`config.mk`:
```
export PLATFORM = asap7
export DESIGN_NAME = fetch_unit
export DESIGN_NICKNAME = d
export VERILOG_FILES = /design/src/rtl/fetch_unit_pkg.sv /design/src/rtl/fetch_aligner.sv /design/src/rtl/fetch_unit.sv
export SDC_FILE = /design/constraint.sdc
export NUM_CORES = 1
export LEC_CHECK = 0
export ABC_AREA = 1
export BUFFER_PORTS_ARGS = -buffer_cell BUFx2_ASAP7_75t_R
export CAP_MARGIN = 20
export CELL_PAD_IN_SITES_DETAIL_PLACEMENT = 0
export CELL_PAD_IN_SITES_GLOBAL_PLACEMENT = 1
export CORE_AREA = 1 1 26.1 26.3
export CORNER = TC
export DETAILED_ROUTE_END_ITERATION = 10
export DIE_AREA = 0 0 27.1 27.3
export PLACE_DENSITY = 0.95
export SLEW_MARGIN = 40
export SYNTH_ARGS = -nofsm -noshare
export SYNTH_HDL_FRONTEND = slang
export SYNTH_HIERARCHICAL = 1
export SYNTH_MINIMUM_KEEP_SIZE = 0
export SYNTH_SLANG_ARGS = --single-unit
```
`constraint.sdc`:
```
# times in ps, capacitances in fF
create_clock -name clock -period 1750 [get_ports clock]
set_clock_uncertainty 15 [all_clocks]
set_input_delay 87.5 -clock clock [delete_from_list [all_inputs] [get_ports clock]]
set_output_delay 87.5 -clock clock [all_outputs]
set_load 3 [all_outputs]
```
`src/rtl/fetch_unit_pkg.sv`:
```
// Shared fetch types: the packet pushed into the instruction buffer and the default fetch width.
// Also holds a small helper used to clamp push counts.
package fetch_unit_pkg;

  localparam int FETCH_WIDTH_DEFAULT = 4;

  typedef struct packed {
    logic [31:0] PC;
    logic [31:0] inst;
    logic [31:0] NPC;
    logic        valid;
  } FETCH_PACKET;

  function automatic int unsigned umin(input int unsigned a, input int unsigned b);
    return (a < b) ? a : b;
  endfunction

endpackage

```
`src/rtl/fetch_aligner.sv`:
```
// Combinational: turns a held I-cache line plus the PC's word offset into an oldest-first packet array.
// Zero latency, no state; the caller masks entries beyond its push count.
module fetch_aligner
  import fetch_unit_pkg::*;
#(
  parameter int  FETCH_WIDTH = FETCH_WIDTH_DEFAULT,
  localparam int OW          = $clog2(FETCH_WIDTH),
  localparam int CW          = $clog2(FETCH_WIDTH + 1)
) (
  input  logic [FETCH_WIDTH-1:0][31:0] line_i,
  input  logic [31:0]                  base_pc_i,
  input  logic [OW-1:0]                offset_i,
  output FETCH_PACKET [FETCH_WIDTH-1:0] pkt_o,
  output logic [CW-1:0]                remaining_o
);

  assign remaining_o = CW'(FETCH_WIDTH) - CW'(offset_i);

  always_comb begin
    for (int i = 0; i < FETCH_WIDTH; i++) begin
      pkt_o[i] = '0;
      if (i < int'(remaining_o)) begin
        pkt_o[i].PC    = base_pc_i + 32'(4 * i);
        pkt_o[i].inst  = line_i[OW'(i + int'(offset_i))];
        pkt_o[i].NPC   = base_pc_i + 32'(4 * i + 4);
        pkt_o[i].valid = 1'b1;
      end
    end
  end

endmodule

```
`src/rtl/fetch_unit.sv`:
```
// Fetch stage: PC, line requests to the I-cache, hold buffer, pushes into the IB; FETCH_PERF_EN adds counters.
// First push one cycle after the response; pushes capped by ib_available_slots, redirect squashes everything.
module fetch_unit
  import fetch_unit_pkg::*;
#(
  parameter int          FETCH_WIDTH = FETCH_WIDTH_DEFAULT,
  parameter logic [31:0] RESET_PC    = 32'h0,
  localparam int         OW          = $clog2(FETCH_WIDTH),
  localparam int         CW          = $clog2(FETCH_WIDTH + 1)
) (
  input  logic                          clock,
  input  logic                          reset,
  input  logic                          redirect_valid,
  input  logic [31:0]                   redirect_pc,
  input  logic [CW-1:0]                 ib_available_slots,
  output logic [CW-1:0]                 num_pushes,
  output FETCH_PACKET [FETCH_WIDTH-1:0] new_ib_entry,
  output logic                          icache_req_valid,
  output logic [31:0]                   icache_req_addr,
  input  logic                          icache_req_ready,
  input  logic                          icache_rsp_valid,
  input  logic [FETCH_WIDTH-1:0][31:0]  icache_rsp_data
`ifdef FETCH_PERF_EN
  ,
  output logic [31:0]                   perf_fetched_count,
  output logic [31:0]                   perf_stall_cycles
`endif
);

  localparam int LB = OW + 2;

  typedef enum logic [1:0] {S_REQ, S_WAIT, S_HOLD} state_e;

  state_e                       state_q, state_d;
  logic [31:0]                  pc_q, pc_d;
  logic                         stale_q, stale_d;
  logic [FETCH_WIDTH-1:0][31:0] hold_q, hold_d;

  FETCH_PACKET [FETCH_WIDTH-1:0] aligned;
  logic [CW-1:0]                 remaining;
  logic [CW-1:0]                 push_n;
  logic [31:0]                   redirect_pc_al;

  assign redirect_pc_al = {redirect_pc[31:2], 2'b00};

  fetch_aligner #(.FETCH_WIDTH(FETCH_WIDTH)) u_aligner (
    .line_i      (hold_q),
    .base_pc_i   (pc_q),
    .offset_i    (pc_q[LB-1:2]),
    .pkt_o       (aligned),
    .remaining_o (remaining)
  );

  always_comb begin
    push_n = '0;
    if (state_q == S_HOLD && !redirect_valid && !reset) begin
      push_n = CW'(umin(int'(remaining), int'(ib_available_slots)));
    end
  end

  always_ff @(posedge clock or posedge reset) begin
    if (reset) begin
      state_q <= S_REQ;
      pc_q    <= RESET_PC;
      stale_q <= 1'b0;
      hold_q  <= '0;
    end else begin
      state_q <= state_d;
      pc_q    <= pc_d;
      stale_q <= stale_d;
      hold_q  <= hold_d;
    end
  end

  always_comb begin
    state_d = state_q;
    pc_d    = pc_q;
    stale_d = stale_q;
    hold_d  = hold_q;
    case (state_q)
      S_REQ: begin
        if (redirect_valid) begin
          pc_d = redirect_pc_al;
        end else if (icache_req_ready) begin
          state_d = S_WAIT;
        end
      end
      S_WAIT: begin
        // A response can never be reclaimed once requested, so a redirect here only marks it stale.
        if (redirect_valid) begin
          pc_d = redirect_pc_al;
          if (icache_rsp_valid) begin
            stale_d = 1'b0;
            state_d = S_REQ;
          end else begin
            stale_d = 1'b1;
          end
        end else if (icache_rsp_valid) begin
          if (stale_q) begin
            stale_d = 1'b0;
            state_d = S_REQ;
          end else begin
            hold_d  = icache_rsp_data;
            state_d = S_HOLD;
          end
        end
      end
      S_HOLD: begin
        if (redirect_valid) begin
          pc_d    = redirect_pc_al;
          hold_d  = '0;
          state_d = S_REQ;
        end else begin
          pc_d = pc_q + (32'(push_n) << 2);
          if (push_n == remaining) begin
            state_d = S_REQ;
          end
        end
      end
      default: state_d = S_REQ;
    endcase
  end

  always_comb begin
    icache_req_valid = (state_q == S_REQ) && !redirect_valid && !reset;
    icache_req_addr  = {pc_q[31:LB], {LB{1'b0}}};
    num_pushes       = push_n;
    for (int i = 0; i < FETCH_WIDTH; i++) begin
      new_ib_entry[i] = (i < int'(push_n)) ? aligned[i] : '0;
    end
  end

`ifdef FETCH_PERF_EN
  logic [31:0] fetched_q, fetched_d;
  logic [31:0] stall_q, stall_d;
  logic [32:0] fetched_sum;
  logic        stall_cycle;

  assign stall_cycle = (state_q == S_WAIT) ||
                       (state_q == S_HOLD && ib_available_slots == '0);

  always_comb begin
    fetched_sum = {1'b0, fetched_q} + 33'(push_n);
    fetched_d   = fetched_sum[32] ? '1 : fetched_sum[31:0];
    stall_d     = stall_q;
    if (stall_cycle && stall_q != '1) begin
      stall_d = stall_q + 32'd1;
    end
  end

  always_ff @(posedge clock or posedge reset) begin
    if (reset) begin
      fetched_q <= '0;
      stall_q   <= '0;
    end else begin
      fetched_q <= fetched_d;
      stall_q   <= stall_d;
    end
  end

  assign perf_fetched_count = fetched_q;
  assign perf_stall_cycles  = stall_q;
`endif

endmodule
```
`asap7_excerpts/config.mk`:
```
# From asap7/config.mk (excerpt)
# A value set with ?= is a default, which the design's own settings replace.
export DONT_USE_CELLS          = *x1p*_ASAP7* *xp*_ASAP7*
export DONT_USE_CELLS          += SDF* ICG*
export PLACE_DENSITY ?= 0.60
export MIN_ROUTING_LAYER       ?= M2
export MIN_CLK_ROUTING_LAYER   ?= M4
export MAX_ROUTING_LAYER       ?= M7
```
`asap7_excerpts/tech.lef`:
```
# From asap7/lef/asap7_tech_1x_201209.lef (excerpt)
LAYER M2
  TYPE ROUTING ;
  DIRECTION HORIZONTAL ;
  WIDTH 0.018 ;
  PITCH 0.045 0.036 ;
END M2
LAYER M3
  TYPE ROUTING ;
  DIRECTION VERTICAL ;
  PITCH 0.036 ;
  WIDTH 0.018 ;
END M3
LAYER M4
  TYPE ROUTING ;
  DIRECTION HORIZONTAL ;
  PITCH 0.048 ;
  WIDTH 0.024 ;
END M4
LAYER M5
  TYPE ROUTING ;
  DIRECTION VERTICAL ;
  PITCH 0.048 ;
  WIDTH 0.024 ;
END M5
LAYER M6
  TYPE ROUTING ;
  DIRECTION HORIZONTAL ;
  PITCH 0.064 ;
  WIDTH 0.032 ;
END M6
LAYER M7
  TYPE ROUTING ;
  DIRECTION VERTICAL ;
  PITCH 0.064 ;
  WIDTH 0.032 ;
  TYPE ROUTING ;
  DIRECTION VERTICAL ;
END M7
# From asap7/lef/asap7sc7p5t_28_R_1x_220121a.lef (excerpt)
SITE asap7sc7p5t
  CLASS CORE ;
  SIZE 0.054 BY 0.270 ;
END asap7sc7p5t
```
`asap7_excerpts/setRC.tcl`:
```
# From asap7/setRC.tcl (excerpt)
# kohm/um and fF/um, for estimates until the routed wires are extracted.
set_layer_rc -layer M2 -resistance 4.62311E-02 -capacitance 1.84542E-01
set_layer_rc -layer M3 -resistance 3.63251E-02 -capacitance 1.53955E-01
set_layer_rc -layer M4 -resistance 2.03083E-02 -capacitance 1.89434E-01
set_layer_rc -layer M5 -resistance 1.93005E-02 -capacitance 1.71593E-01
set_layer_rc -layer M6 -resistance 1.18619E-02 -capacitance 1.76146E-01
set_layer_rc -layer M7 -resistance 1.25311E-02 -capacitance 1.47030E-01
set_wire_rc -signal -resistance 3.23151E-02 -capacitance 1.73323E-01
set_wire_rc -clock -resistance 5.13971E-02 -capacitance 1.44549E-01
```
`asap7_excerpts/cells.lib`:
```
/* An excerpt, not the whole library; the values are those that the flow read. Cells: for some kinds
   of gate, the type with the most total area after synthesis of run 1. Some cells of the worst
   setup path after layout of run 1 are included. Some of that path's arcs have their delay table,
   in full. Further tables are examples, with their first few index points only. All files have the
   units and conditions of the first. Everything else is left out. */
/* asap7/lib/NLDM/asap7sc7p5t_AO_RVT_TT_nldm_211120.lib.gz */
library (asap7sc7p5t_AO_RVT_TT_nldm_211120) {
  delay_model : table_lookup;
  capacitive_load_unit (1,ff);
  leakage_power_unit : "1pW";
  time_unit : "1ps";
  voltage_unit : "1V";
  nom_temperature : 25;
  nom_voltage : 0.7;
  operating_conditions (PVT_0P7V_25C) {
    process : 1;
    temperature : 25;
    voltage : 0.7;
  }
  cell (AO32x1_ASAP7_75t_R) {
    area : 0.11664;
    leakage_power () {
      value : 118.948;
    }
    pin (Y) {
      direction : output;
      function : "(A1 * A2 * A3) + (B1 * B2)";
    }
    pin (A1) {
      direction : input;
      capacitance : 0.502399;
      rise_capacitance : 0.498511;
      fall_capacitance : 0.502399;
    }
    pin (A2) {
      direction : input;
      capacitance : 0.416872;
      rise_capacitance : 0.416872;
      fall_capacitance : 0.413182;
    }
    pin (A3) {
      direction : input;
      capacitance : 0.465327;
      rise_capacitance : 0.465327;
      fall_capacitance : 0.461051;
    }
    pin (B1) {
      direction : input;
      capacitance : 0.443051;
      rise_capacitance : 0.443051;
      fall_capacitance : 0.443037;
    }
    pin (B2) {
      direction : input;
      capacitance : 0.401133;
      rise_capacitance : 0.401133;
      fall_capacitance : 0.395474;
    }
  }
}
/* asap7/lib/NLDM/asap7sc7p5t_INVBUF_RVT_TT_nldm_220122.lib.gz */
library (asap7sc7p5t_INVBUF_RVT_TT_nldm_211120) {
  lu_table_template (delay_template_7x7_x1) {
    variable_1 : input_net_transition;
    variable_2 : total_output_net_capacitance;
  }
  cell (BUFx2_ASAP7_75t_R) {
    area : 0.0729;
    leakage_power () {
      value : 136.426;
    }
    pin (Y) {
      direction : output;
      function : "A";
    }
    pin (A) {
      direction : input;
      capacitance : 0.534279;
      rise_capacitance : 0.534279;
      fall_capacitance : 0.53423;
    }
  }
  cell (INVx2_ASAP7_75t_R) {
    area : 0.05832;
    pin (Y) {
      direction : output;
      function : "!A";
      timing () {
        related_pin : "A";
        timing_sense : negative_unate;
        timing_type : combinational;
        cell_rise (delay_template_7x7_x1) {
          index_1 ("5, 10, 20, 40, 80, 160, 320");
          index_2 ("1.44, 2.88, 5.76, 11.52, 23.04, 46.08, 92.16");
          values ( \
            "6.49347, 9.41474, 15.2047, 26.5584, 49.3146, 94.8683, 185.85", \
            "8.27935, 11.1874, 16.9408, 28.3718, 51.0889, 96.5722, 187.521", \
            "11.0707, 14.8192, 20.7805, 32.1129, 54.7735, 100.292, 191.147", \
            "14.8689, 20.0835, 27.8112, 39.6002, 62.1793, 107.58, 198.812", \
            "20.0249, 27.2426, 38.1003, 53.869, 77.4781, 122.866, 213.88", \
            "27.0267, 36.9854, 52.263, 74.0819, 105.708, 153.744, 243.782", \
            "36.7686, 50.5268, 71.2707, 101.886, 145.512, 209.626, 305.512" \
          );
        }
      }
    }
    pin (A) {
      direction : input;
      capacitance : 1.19281;
      rise_capacitance : 1.19281;
      fall_capacitance : 1.19161;
    }
  }
}
/* asap7/lib/NLDM/asap7sc7p5t_SEQ_RVT_TT_nldm_220123.lib */
library (asap7sc7p5t_SEQ_RVT_TT_nldm_220123) {
  lu_table_template (delay_template_7x7) {
    variable_1 : input_net_transition;
    variable_2 : total_output_net_capacitance;
  }
  power_lut_template (passive_power_template_7x1) {
    variable_1 : input_transition_time;
  }
  cell (DFFASRHQNx1_ASAP7_75t_R) {
    area : 0.37908;
    leakage_power () {
      value : 288.555;
    }
    pin (QN) {
      direction : output;
      function : "IQN";
      timing () {
        related_pin : "CLK";
        timing_sense : non_unate;
        timing_type : rising_edge;
        cell_rise (delay_template_7x7) {
          index_1 ("5, 10, 20, 40, 80, 160, 320");
          index_2 ("0.72, 1.44, 2.88, 5.76, 11.52, 23.04, 46.08");
          values ( \
            "51.286, 56.4726, 65.0016, 79.1087, 103.387, 149.391, 240.437", \
            "53.0107, 58.1956, 66.7304, 80.8384, 105.117, 151.12, 242.151", \
            "56.3661, 61.5683, 70.0939, 84.197, 108.496, 154.343, 245.679", \
            "61.9452, 67.1315, 75.668, 89.7751, 114.05, 160.054, 251.087", \
            "69.8395, 75.034, 83.5705, 97.6775, 121.97, 167.944, 259.157", \
            "80.5917, 85.7686, 94.3048, 108.414, 132.658, 178.637, 269.669", \
            "94.6007, 99.7828, 108.309, 122.414, 146.703, 192.672, 283.54" \
          );
        }
      }
    }
    pin (CLK) {
      direction : input;
      capacitance : 0.462899;
      rise_capacitance : 0.462899;
      fall_capacitance : 0.461096;
      internal_power () {
        when : "(!D * !RESETN * !SETN * !QN)";
        rise_power (passive_power_template_7x1) {
          index_1 ("5, 10, 20");
          values ( \
            "0.267014, 0.264108, 0.259228" \
          );
        }
      }
    }
    pin (D) {
      direction : input;
      capacitance : 0.561679;
      rise_capacitance : 0.561679;
      fall_capacitance : 0.558755;
    }
    pin (RESETN) {
      direction : input;
      capacitance : 0.73979;
      rise_capacitance : 0.73979;
      fall_capacitance : 0.737324;
    }
    pin (SETN) {
      direction : input;
      capacitance : 1.07945;
      rise_capacitance : 1.07724;
      fall_capacitance : 1.07945;
    }
    ff (IQN,IQNN) {
      clear : "!SETN";
      clocked_on : "CLK";
      next_state : "!D";
      preset : "!RESETN";
    }
  }
}
/* asap7/lib/NLDM/asap7sc7p5t_SIMPLE_RVT_TT_nldm_211120.lib.gz */
library (asap7sc7p5t_SIMPLE_RVT_TT_nldm_211120) {
  power_lut_template (power_template_7x7_x1) {
    variable_1 : input_transition_time;
    variable_2 : total_output_net_capacitance;
  }
  cell (AND2x2_ASAP7_75t_R) {
    area : 0.08748;
    leakage_power () {
      value : 149.786;
    }
    pin (Y) {
      direction : output;
      function : "(A * B)";
      internal_power () {
        related_pin : "B";
        rise_power (power_template_7x7_x1) {
          index_1 ("5, 10, 20");
          index_2 ("1.44, 2.88");
          values ( \
            "0.175097, 0.183024", \
            "0.171715, 0.179555", \
            "0.165623, 0.170173" \
          );
        }
      }
    }
    pin (A) {
      direction : input;
      capacitance : 0.483326;
      rise_capacitance : 0.483326;
      fall_capacitance : 0.470103;
    }
    pin (B) {
      direction : input;
      capacitance : 0.526322;
      rise_capacitance : 0.526025;
      fall_capacitance : 0.526322;
    }
  }
  cell (NOR2x1_ASAP7_75t_R) {
    area : 0.08748;
    leakage_power () {
      value : 82.0628;
    }
    pin (Y) {
      direction : output;
      function : "(!A * !B)";
    }
    pin (A) {
      direction : input;
      capacitance : 1.00136;
      rise_capacitance : 0.963743;
      fall_capacitance : 1.00136;
    }
    pin (B) {
      direction : input;
      capacitance : 1.01718;
      rise_capacitance : 1.01718;
      fall_capacitance : 1.01471;
    }
  }
}
```
Word-level counts from Yosys, hierarchy flattened:

Cells that the tools add are included.

* bits in writable memories: 0
* memories: 0
* latch bits: 0
* register bits: 163
* memory bits (read-only): 0

* shift operators: 0
* $mul: 0
* add/sub/neg operators: 9
* bitwise gates (word level): 0
* divide/modulo/power cells: 0
* equality and inequality tests: 11
* $lt $le $gt $ge: 13
* muxes and demuxes: 42
* reduce and logical (&&, ||, !) cells: 15

Operators with widths (number)
* two-way mux 97 bit: 8
* two-way mux 128 bit: 4
* two-way mux 32 bit: 10
* binary-select mux 32 bit (select 2 bit): 4
* case mux 128 bit (2 select lines): 1
* adder 32 x 4 -> 32 bit (second input constant): 2
* case mux 32 bit (2 select lines): 1
* adder 32 x 3 -> 32 bit (second input constant): 1
* adder 32 x 5 -> 32 bit: 1
* adder 32 x 5 -> 32 bit (second input constant): 1
* less-than comparator 2 x 4 -> 1 bit (second input constant): 4
* two-way mux 2 bit: 8
* less-than comparator 1 x 3 -> 1 bit (first input constant): 4
* less-than comparator 2 x 3 -> 1 bit (first input constant): 4
* inequality test 2 bit (second input constant): 6
* two-way mux 3 bit: 2
* case mux 2 bit (3 select lines): 1
* nonzero test 2 bit: 3
* AND reduction 5 bit: 1
* adder 2 bit (first input constant): 2
* logical AND 1 bit: 4
* AND reduction 2 bit: 2
* AND reduction 4 bit: 1
* equality test 3 bit: 1
* other kinds (11): 14

Longest topological paths before layout:

Gate-level depths: netlist of run 1.

* word-level depth: 8
* mapped depth: 22
* depth with buffers taken out: 20

By module:

The synthesis of run 1 kept the hierarchy.

By module, submodules not included
* fetch_unit: area an instance 159.112 um^2, cells an instance 1268, sequential area each 61.032 um^2, instances 1
* fetch_aligner: area an instance 95.266 um^2, cells an instance 987, sequential area each 0.000 um^2, instances 1

Worst setup path before layout of run 1:

No wires, ideal clock.

* path kind: in2reg
* from: input port reset
* to: register pc_q[12]
* setup time: 28.2 ps
* required time: 1706.8 ps
* arrival: 916.8 ps
* setup slack: 790.1 ps
* stages: 13
* path buffers: 0
* cell sequence: INVx1 -> NAND2x2 -> AOI21x1 -> NAND2x1 -> INVx1 -> FAx1 -> INVx1 -> NAND2x1 -> AO21x1 -> OR3x1 -> XOR2x2 -> OAI21x1 -> OAI21x1

* cells in the longest elaborated chain, start to end: 6

RTL lines
* start, declared: line fetch_unit.sv:12 `input logic reset,`
* zero test 1 bit: line fetch_unit.sv:56 `if (state_q == S_HOLD && !redirect_valid && !reset) begin`
* logical AND 1 bit: line fetch_unit.sv:56
* two-way mux 3 bit: line fetch_unit.sv:56
* via num_pushes[1]: line fetch_unit.sv:16 `output logic [CW-1:0] num_pushes,`
* adder 32 x 5 -> 32 bit: line fetch_unit.sv:114 `pc_d = pc_q + (32'(push_n) << 2);`
* two-way mux 32 bit: line fetch_unit.sv:109 `if (redirect_valid) begin`
* case mux 32 bit (2 select lines): line fetch_unit.sv:80 `case (state_q)`
* end signal, assigned: line fetch_unit.sv:69 `pc_q <= pc_d;`
* end, declared: line fetch_unit.sv:35 `logic [31:0] pc_q, pc_d;`

The timed path passes the listed nets, and every way through them passes these cells.
A chain may end at the register's enable or synchronous reset.

The excerpt's cells in the synthesized netlist of run 1:

Instances and area
* DFFASRHQNx1: number 161, area 61.032 um^2
* AND2x2: number 444, area 38.841 um^2
* BUFx2: number 241, area 17.569 um^2
* AO32x1: number 132, area 15.396 um^2
* NOR2x1: number 164, area 14.347 um^2
* INVx2: number 10, area 0.583 um^2
* types not in the excerpt (34): number 1103, area 106.609 um^2
* total: number 2255, area 254.377 um^2

Slew, load and delay along the final worst setup path of run 1:

With extracted wires. A load is pins plus wire; the timer also models wire resistance, so a delay can differ from the table's value at that load.

* path kind: reg2out
* clock arrival at the launching flip-flop: 90.7 ps

Arcs
* DFFASRHQNx1: arc CLK -> QN, edges rise -> rise, input wire delay 0.0 ps, input slew 14.4 ps, load capacitance 5.05 fF, arc delay 78.6 ps
* INVx4: arc A -> Y, edges rise -> fall, input wire delay 0.4 ps, input slew 59.6 ps, load capacitance 44.03 fF, arc delay 46.6 ps
* INVx2: arc A -> Y, edges fall -> rise, input wire delay 10.9 ps, input slew 102.7 ps, load capacitance 0.65 fF, arc delay 17.6 ps
* BUFx3: arc A -> Y, edges rise -> rise, input wire delay 0.0 ps, input slew 20.9 ps, load capacitance 22.51 fF, arc delay 43.3 ps
* NOR2x1: arc B -> Y, edges rise -> fall, input wire delay 2.0 ps, input slew 78.4 ps, load capacitance 5.14 fF, arc delay 44.7 ps
* OR2x2: arc B -> Y, edges fall -> fall, input wire delay 0.5 ps, input slew 54.3 ps, load capacitance 2.94 fF, arc delay 39.9 ps
* INVx2: arc A -> Y, edges fall -> rise, input wire delay 0.1 ps, input slew 18.6 ps, load capacitance 5.61 fF, arc delay 19.7 ps
* NAND2x1: arc B -> Y, edges rise -> fall, input wire delay 0.3 ps, input slew 28.6 ps, load capacitance 1.02 fF, arc delay 12.8 ps
* NAND2x1: arc B -> Y, edges fall -> rise, input wire delay 0.1 ps, input slew 14.5 ps, load capacitance 1.32 fF, arc delay 14.2 ps
* AOI21x1: arc A1 -> Y, edges rise -> fall, input wire delay 0.2 ps, input slew 19.0 ps, load capacitance 3.21 fF, arc delay 19.7 ps
* AOI21x1: arc A2 -> Y, edges fall -> rise, input wire delay 0.3 ps, input slew 26.6 ps, load capacitance 3.54 fF, arc delay 26.9 ps
* NAND2x1: arc B -> Y, edges rise -> fall, input wire delay 0.3 ps, input slew 42.3 ps, load capacitance 2.20 fF, arc delay 20.4 ps
* AND2x2: arc B -> Y, edges fall -> fall, input wire delay 0.3 ps, input slew 24.9 ps, load capacitance 3.47 fF, arc delay 30.1 ps
* INVx4: arc A -> Y, edges fall -> rise, input wire delay 0.1 ps, input slew 17.4 ps, load capacitance 13.17 fF, arc delay 20.4 ps
* BUFx6f: arc A -> Y, edges rise -> rise, input wire delay 1.6 ps, input slew 34.8 ps, load capacitance 74.46 fF, arc delay 47.3 ps
* OA21x2: arc A1 -> Y, edges rise -> rise, input wire delay 49.6 ps, input slew 192.5 ps, load capacitance 0.64 fF, arc delay 50.0 ps
* BUFx2: arc A -> Y, edges rise -> rise, input wire delay 0.0 ps, input slew 14.1 ps, load capacitance 3.76 fF, arc delay 25.1 ps

* arrival: 715.3 ps
* required time: 1647.5 ps
* setup slack: 932.2 ps

==> results of run 1 <==
## worst min-delay path by stage
stage,startpoint,end,slack [ps],cells past startpoint
2_1_floorplan,stale_q$_DFFE_PP0P_,stale_q$_DFFE_PP0P_,40,1
3_3_place_gp,stale_q$_DFFE_PP0P_,stale_q$_DFFE_PP0P_,42,1
3_5_place_dp,stale_q$_DFFE_PP0P_,stale_q$_DFFE_PP0P_,42,1
4_1_cts,icache_rsp_data[116],hold_q[116]$_DFFE_PP0P_,0.1,2
5_1_grt,redirect_pc[16],pc_q[16]$_DFFE_PP0P_,0.9,3
6_report,redirect_pc[15],pc_q[15]$_DFFE_PP0P_,3,3
## layout make-up
class / instances / area [sq um]
Tap cell: 186 / 5.42
Tie cell: 174 / 7.61
Clock inverter: 14 / 1.95
Inverter: 261 / 11.8
Clock buffer: 18 / 5.38
Timing Repair Buffer: 624 / 51.9
Multi-Input combinational cell: 1572 / 162
Fill cell: 3408 / 322
Sequential cell: 161 / 61.0
## cell usage in the layout, fill, tap and decap left out, types with 17 or more instances in the layout
| master | n |
|---|---|
| AND3x1 | 59 |
| AO221x1 | 17 |
| AND2x2 | 444 |
| TIEHIx1 | 162 |
| NAND3x1 | 30 |
| AOI21x1 | 79 |
| OA21x2 | 119 |
| BUFx16f | 30 |
| DFFASRHQNx1 | 161 |
| NOR3x1 | 26 |
| AO32x1 | 132 |
| XOR2x2 | 45 |
| INVx1 | 243 |
| NOR2x1 | 164 |
| NOR2x2 | 23 |
| BUFx3 | 22 |
| OAI21x1 | 65 |
| AO21x1 | 123 |
| NAND2x1 | 128 |
| BUFx2 | 573 |
| AO22x1 | 50 |
## flip-flops by register name (all words and copies together), names as in the netlist
signal   count
stale_q      1
state_q      2
pc_q        30
hold_q     128
## routing by layer
layer  GRT usage  vias to the layer above
M7             0                        -
M6             0                        2
M5        0.0402                       10
M4        0.0727                      354
M3         0.271                     2044
M2         0.279                    12200
M1             -                     8319
## worst max-delay path, stage by stage, from the launching register on
cell         delay, ps
DFFASRHQNx1         79
INVx4               47
INVx2               18
BUFx3               43
NOR2x1              45
OR2x2               40
INVx2               20
NAND2x1             13
NAND2x1             14
AOI21x1             20
AOI21x1             27
NAND2x1             20
AND2x2              30
INVx4               20
BUFx6f              47
OA21x2              50
BUFx2               25
## cells by family after synthesis
| kind of cell | after synthesis |
|---|---|
| and+or+nand+nor | 920 |
| AOI/OAI and AO/OA | 600 |
| buffers and inverters | 519 |
| DFF | 161 |
| xor gates and xnor gates | 51 |
| other | 3 |
| adders and majority gates | 1 |
## where the power goes
group	switching [mW]	total (mW)	internal [mW]	leakage [nW]
combinational	0.200	0.343	0.143	242
sequential	0.0160	0.175	0.158	26.6
clock	0.0561	0.127	0.0708	10.4
## what timing repair did
action | in CTS | in global routing
hold buffers | 2 | 1
resized for setup | 0 | 0
hold endpoints to repair | 2 | 1
==> run_results.csv, run 1 <==
group,metric,value,unit
place,place_congestion,0.683,
timing,setup_violations,0,
routing,drt-m2-wl,2650,microns
synth,synth_most_common_cell,"AND2x2",
synth,synth_top_cell_by_area,"DFFASRHQNx1",
worst_setup_path,r2r_slack,1052,ps
place,dp_cells,2962,
clock_tree,postCtsSetupBuffers,0,
worst_setup_path,endpoint_kind,"output pin",
routing,dr_wl_m4,1440,microns
final_layout,stdcell_area,307,sq um
timing,tns,0,ps
routing,vias_per_cell,7.63,
run_status,status,"completed",
clock_tree,clock-sinks,161,
timing,drv_slew,0,
clock_tree,root_buffer,"BUFx8",
timing,fmax,1220,MHz
synth,yosys-top-cells-area,"DFFASRHQNx1 24%, AND2x2 15%, BUFx2 6.9%, AO32x1 6.1%, NOR2x1 5.6%",
worst_setup_path,required,1648,ps
hold_path,holdCritPathClass,"primary input to register",
floorplan,row_count,93,
place,place_area,295,sq um
timing,finalHoldViolCount,0,
final_layout,fin_cells,3010,
clock_tree,h-tree-depth,4,
worst_setup_path,crit_start,"pc_q[3]$_DFFE_PP0P_",
grt,grt_pass1_wl,12300,microns
floorplan,start_util,0.404,
clock_tree,insertion_delay,91,ps
worst_setup_path,arrival,715,ps
floorplan,die-area,740,sq um
synth,syn_inst,2255,
place,io_buffer_count,569,
synth,netlist.area_leader.share,0.240,
timing,grt_setup_unrepaired,"false",
grt,grt-ovfl-total,0,
routing,top_layer,"M7",
synth,async_reset_ff_frac,1.00,
clock_tree,cts_tree,"built",
routing,postRouteAntennaNets,0,
pwr,leakage,279,nW
synth,yosys.area_share.simple,0.343,
floorplan,die_x,27.1,microns
synth,synth_comb_area_leader,"simple AND/OR/NAND/NOR gates",
final_layout,final_nets,2980,
grt,first_global_vias,20300,
synth,ys_types,40,
synth,yosys_register_bits,161,
synth,synthXorXnorAreaFrac,0.0323,
routing,wl,8640,microns
synth,synth_common_cells,"444 x AND2x2, 250 x INVx1, 241 x BUFx2",
synth,yosys.area_share.adder,0.000802,
floorplan,ios,592,
routing,wl_per_cell,2.87,microns
worst_setup_path,r2r_end,"pc_q[24]$_DFFE_PP0P_",
worst_setup_path,startpoint_type,"register",
timing,holdWs,3.17,ps
timing,min_period,818,ps
final_layout,diodes,0,
pwr,p_per_area,2100,nW/um^2
worst_setup_path,path_max_fanout,109,
pwr,power.total,0.645,mW
synth,ys_seq_area_frac,0.240,
synth,synth_compound_area_frac,0.261,
pwr,peakVddDrop,0.939,mV
worst_setup_path,r2r_cells,21,
worst_setup_path,critPathKind,"register to output pin",
timing,fin_crit_sh,0.467,
routing,drc,0,
clock_tree,clockBufferDepth,2,
clock_tree,numCtsBuffers,17,
grt,grt_max_degree,110,
final_layout,drive_gt1_frac,0.470,
place,preCtsSetupSlack,980,ps
floorplan,die_y,27.3,microns
routing,drtPass1Iterations,4,
floorplan,coreArea,629,sq um
place,place_hpwl,6530,microns
worst_setup_path,reg2reg_from,"pc_q[3]$_DFFE_PP0P_",
routing,dr_total_vias,23000,
synth,ys_warn_count,33,
final_layout,fin_util,0.488,
synth,syn_area,254,sq um
routing,drt_iter0_drc,562,
worst_setup_path,cp-endpoint,"new_ib_entry[25]",
synth,avgSynthCellArea,0.113,sq um
timing,relSlewSlack,0.365,
timing,worst_slack,932,ps
synth,yosys_most_used_dff,"DFFASRHQNx1",
clock_tree,clk_pin_slew,15,ps
run,drv_cap,0,
final_layout,flow.area_growth_from_synthesis,20.8,%
routing,route.m3.wl,4110,microns
timing,worst_pin_slew,203,ps
grt,grt_use_total,0.135,
(Power assumes the default switching activity.)
==> inputs of run 2 (changes only) <==
ABC_AREA = 0   (was 1)
CORE_AREA = 1 1 27.5 27.7   (was 1 1 26.1 26.3)
DIE_AREA = 0 0 28.5 28.7   (was 0 0 27.1 27.3)
PLACE_DENSITY = 0.91   (was 0.95)
clock period = 730 ps   (was 1750 ps; I/O delays follow)
==> run 2 against run 1 <==
Worst setup slack worse by 880 ps. Critical path type unchanged. Hold slack worse by 2.8 ps. Synthesized cell count is 0.80% lower. Final cell count is 16% higher. Via count is 9.0% higher. Largest power group unchanged. Final area is 12% higher.
==> run_results.csv, run 2 <==
group,metric,value,unit
run_status,status,"completed",
final_layout,layout.cells.most_common,"BUFx2",
timing,holdWs,0.394,ps
routing,drt_iter0_drc,616,
clock_tree,postCtsSetupBuffers,0,
timing,tns,0,ps
synth,synth_most_common_cell,"AND2x2",
grt,first_global_vias,22100,
grt,grt-ovfl-total,0,
clock_tree,cts_resized,0,
pwr,p_per_area,4630,nW/um^2
timing,worst_pin_slew,226,ps
final_layout,final_nets,3406,
synth,ys_warn_count,33,
synth,ys_types,49,
floorplan,coreArea,700,sq um
clock_tree,cts_tree,"built",
synth,yosys_most_used_dff,"DFFASRHQNx1",
final_layout,final_cell_mix,"1,029 x BUFx2, 560 x AND2x2, 220 x INVx1, 162 x AO22x1, 162 x TIEHIx1",
worst_setup_path,critPathBufInv,6,
routing,wl,9230,microns
final_layout,flow.area_growth_from_synthesis,34.0,%
clock_tree,numCtsBuffers,17,
worst_setup_path,startpoint_type,"register",
timing,fin_crit_sh,0.928,
routing,wl_per_cell,2.64,microns
clock_tree,cts_hold_buf,450,
pwr,peakVddDrop,3.30,mV
routing,vias_per_cell,7.16,
synth,syn_inst,2237,
synth,synth_common_cells,"560 x AND2x2, 229 x BUFx2, 228 x INVx1",
grt,grt_pass1_wl,13400,microns
place,place_congestion,0.589,
synth,netlist.area_leader.share,0.238,
worst_setup_path,crit_family,"buffers and inverters",
synth,avgSynthCellArea,0.114,sq um
floorplan,start_util,0.366,
worst_setup_path,reg2reg_from,"pc_q[3]$_DFFE_PP0P_",
clock_tree,clk_pin_slew,15,ps
grt,grt_use_total,0.131,
worst_setup_path,path_cells,"INVx4 > OR2x2 > INVx2 > INVx1 > AND3x1 > AO21x1 > NAND2x1 > INVx1 > AO21x2 > BUFx10 > AND2x2 > BUFx2",
final_layout,diodes,0,
pwr,leakage,320,nW
final_layout,largest_reg_flops,128,
timing,drv_slew,0,
clock_tree,h-tree-depth,4,
routing,postRouteAntennaNets,0,
place,place_hpwl,6630,microns
routing,dr_total_vias,25000,
final_layout,largestRegisters,"hold_q (128), pc_q (30), state_q (2)",
floorplan,die-area,818,sq um
final_layout,drive_gt1_frac,0.592,
synth,syn_area,256,sq um
clock_tree,clockBufferDepth,2,
worst_setup_path,path_max_fanout,55,
clock_tree,root_buffer,"BUFx8",
worst_setup_path,cpMaxStageDelayCell,"DFFASRHQNx1",
routing,drtPass1Iterations,4,
floorplan,die_x,28.5,microns
place,io_buffer_count,569,
timing,min_period,678,ps
worst_setup_path,crit_top_cell,"INVx1",
timing,fmax,1480,MHz
hold_path,holdCritPathClass,"primary input to asynchronous set/reset pin",
routing,drc,0,
synth,yosys_register_bits,161,
run,drv_cap,0,
synth,synth_top_cell_by_area,"DFFASRHQNx1",
timing,setup_violations,0,
worst_setup_path,endpoint_kind,"output pin",
worst_setup_path,critPathKind,"register to output pin",
worst_setup_path,required,679,ps
clock_tree,clock-sinks,161,
final_layout,top_register,"hold_q",
clock_tree,insertion_delay,88,ps
floorplan,die_y,28.7,microns
timing,finalHoldViolCount,0,
timing,relSlewSlack,0.292,
worst_setup_path,cpPeakStageDelay,84,ps
synth,ys_seq_area_frac,0.238,
worst_setup_path,crit_start,"pc_q[3]$_DFFE_PP0P_",
worst_setup_path,arrival,626,ps
floorplan,ios,592,
grt,grt_max_degree,130,
synth,yosys-top-cells-area,"DFFASRHQNx1 24%, AND2x2 19%, AO22x1 8.3%, BUFx2 6.5%, AOI21x1 4.9%",
timing,grt_setup_unrepaired,"false",
floorplan,row_count,98,
synth,async_reset_ff_frac,1.00,
==> run 2: cell types whose count changed in the layout (fill, tap and decap cells not counted), sizes merged, moves of 39 or more <==
cell,change
BUF,+450
NOR2,-86
OAI21,-42
OA211,+59
OA21,-59
AND4,+39
AO22,+112
OR3,+41
NAND2,-74
AND2,+123
AO32,-127
AO21,-53
==> run 2: through the flow <==
| step | power [mW] | worst slack (ps) | area, sq um | std cells | utilization |
|---|---|---|---|---|---|
| global placement | 1.11 | 130 | 293 | 2981 | 0.419 |
| detailed placement | 1.13 | 128 | 296 | 2992 | 0.423 |
| floorplan | 1.04 | 31.4 | 264 | 2410 | - |
| CTS | 1.57 | 61.5 | 338 | 3474 | 0.483 |
| finish | 1.59 | 52.3 | 343 | 3496 | 0.490 |
| global route | 1.64 | 20.5 | 343 | 3496 | 0.490 |
==> run 2: cell type report <==
cell class	instances	area, sq um
Clock buffer	18	5.51
Clock inverter	14	3.51
Fill cell	3545	357
Inverter	230	10.3
Multi-Input combinational cell	1577	163
Sequential cell	161	61.0
Tap cell	246	7.17
Tie cell	176	7.70
Timing Repair Buffer	1074	84.6
==> run 2: metal layers <==
layer / vias up / wire, microns / GRT usage
M7: - / 0 / 0
M6: 0 / 0 / 0
M5: 4 / 414 / 0.0362
M4: 422 / 1300 / 0.0496
M3: 2238 / 4310 / 0.257
M2: 13200 / 3200 / 0.297
M1: 9197 / - / -
==> run 2: path summary, 6_finish.rpt <==
path | to | slack (ps) | depth (start not counted)
worst max register to register | pc_q[28]$_DFFE_PP0P_ | 115 | 15
worst min-delay path | stale_q$_DFFE_PP0P_ | 0.4 | 4
worst min register to register | pc_q[10]$_DFFE_PP0P_ | 50 | 1
worst max-delay path | new_ib_entry[280] | 52 | 12
min in group clock | pc_q[10]$_DFFE_PP0P_ | 2 | 6
max in group asynchronous | hold_q[123]$_DFFE_PP0P_ | 498 | 7
==> run 2: worst reg2reg max path, stage delays in order (launching register included) <==
cell and delay (ps):
DFFASRHQNx1 84, INVx4 44, OR2x2 37, INVx2 15, INVx1 26, OA21x2 29
AO221x1 37, NAND3x1 23, INVx1 19, FAx1 29, MAJx2 45, OR4x1 45
OR3x1 42, OR3x1 38, OR4x1 38, OA211x2 36
==> run 2: report_power, final <==
| part | total (mW) | switching (mW) | internal, mW | leakage, nW |
|---|---|---|---|---|
| Combinational | 0.870 | 0.462 | 0.408 | 282 |
| Sequential | 0.397 | 0.0350 | 0.362 | 26.8 |
| Clock | 0.320 | 0.143 | 0.177 | 11.2 |
| Total | 1.59 | 0.640 | 0.947 | 320 |
==> run 2: cell families (layout without fill, tap and decap cells) <==
logic type | Yosys count | count (layout) | share of synthesized area
flops | 161 | 161 | 0.238
buf+inv | 496 | 1336 | 0.124
other cells | 3 | 176 | 0.000513
simple gates | 998 | 998 | 0.359
xor+xnor | 57 | 57 | 0.0358
fa+ha+maj | 3 | 3 | 0.00182
compound gates | 519 | 519 | 0.240
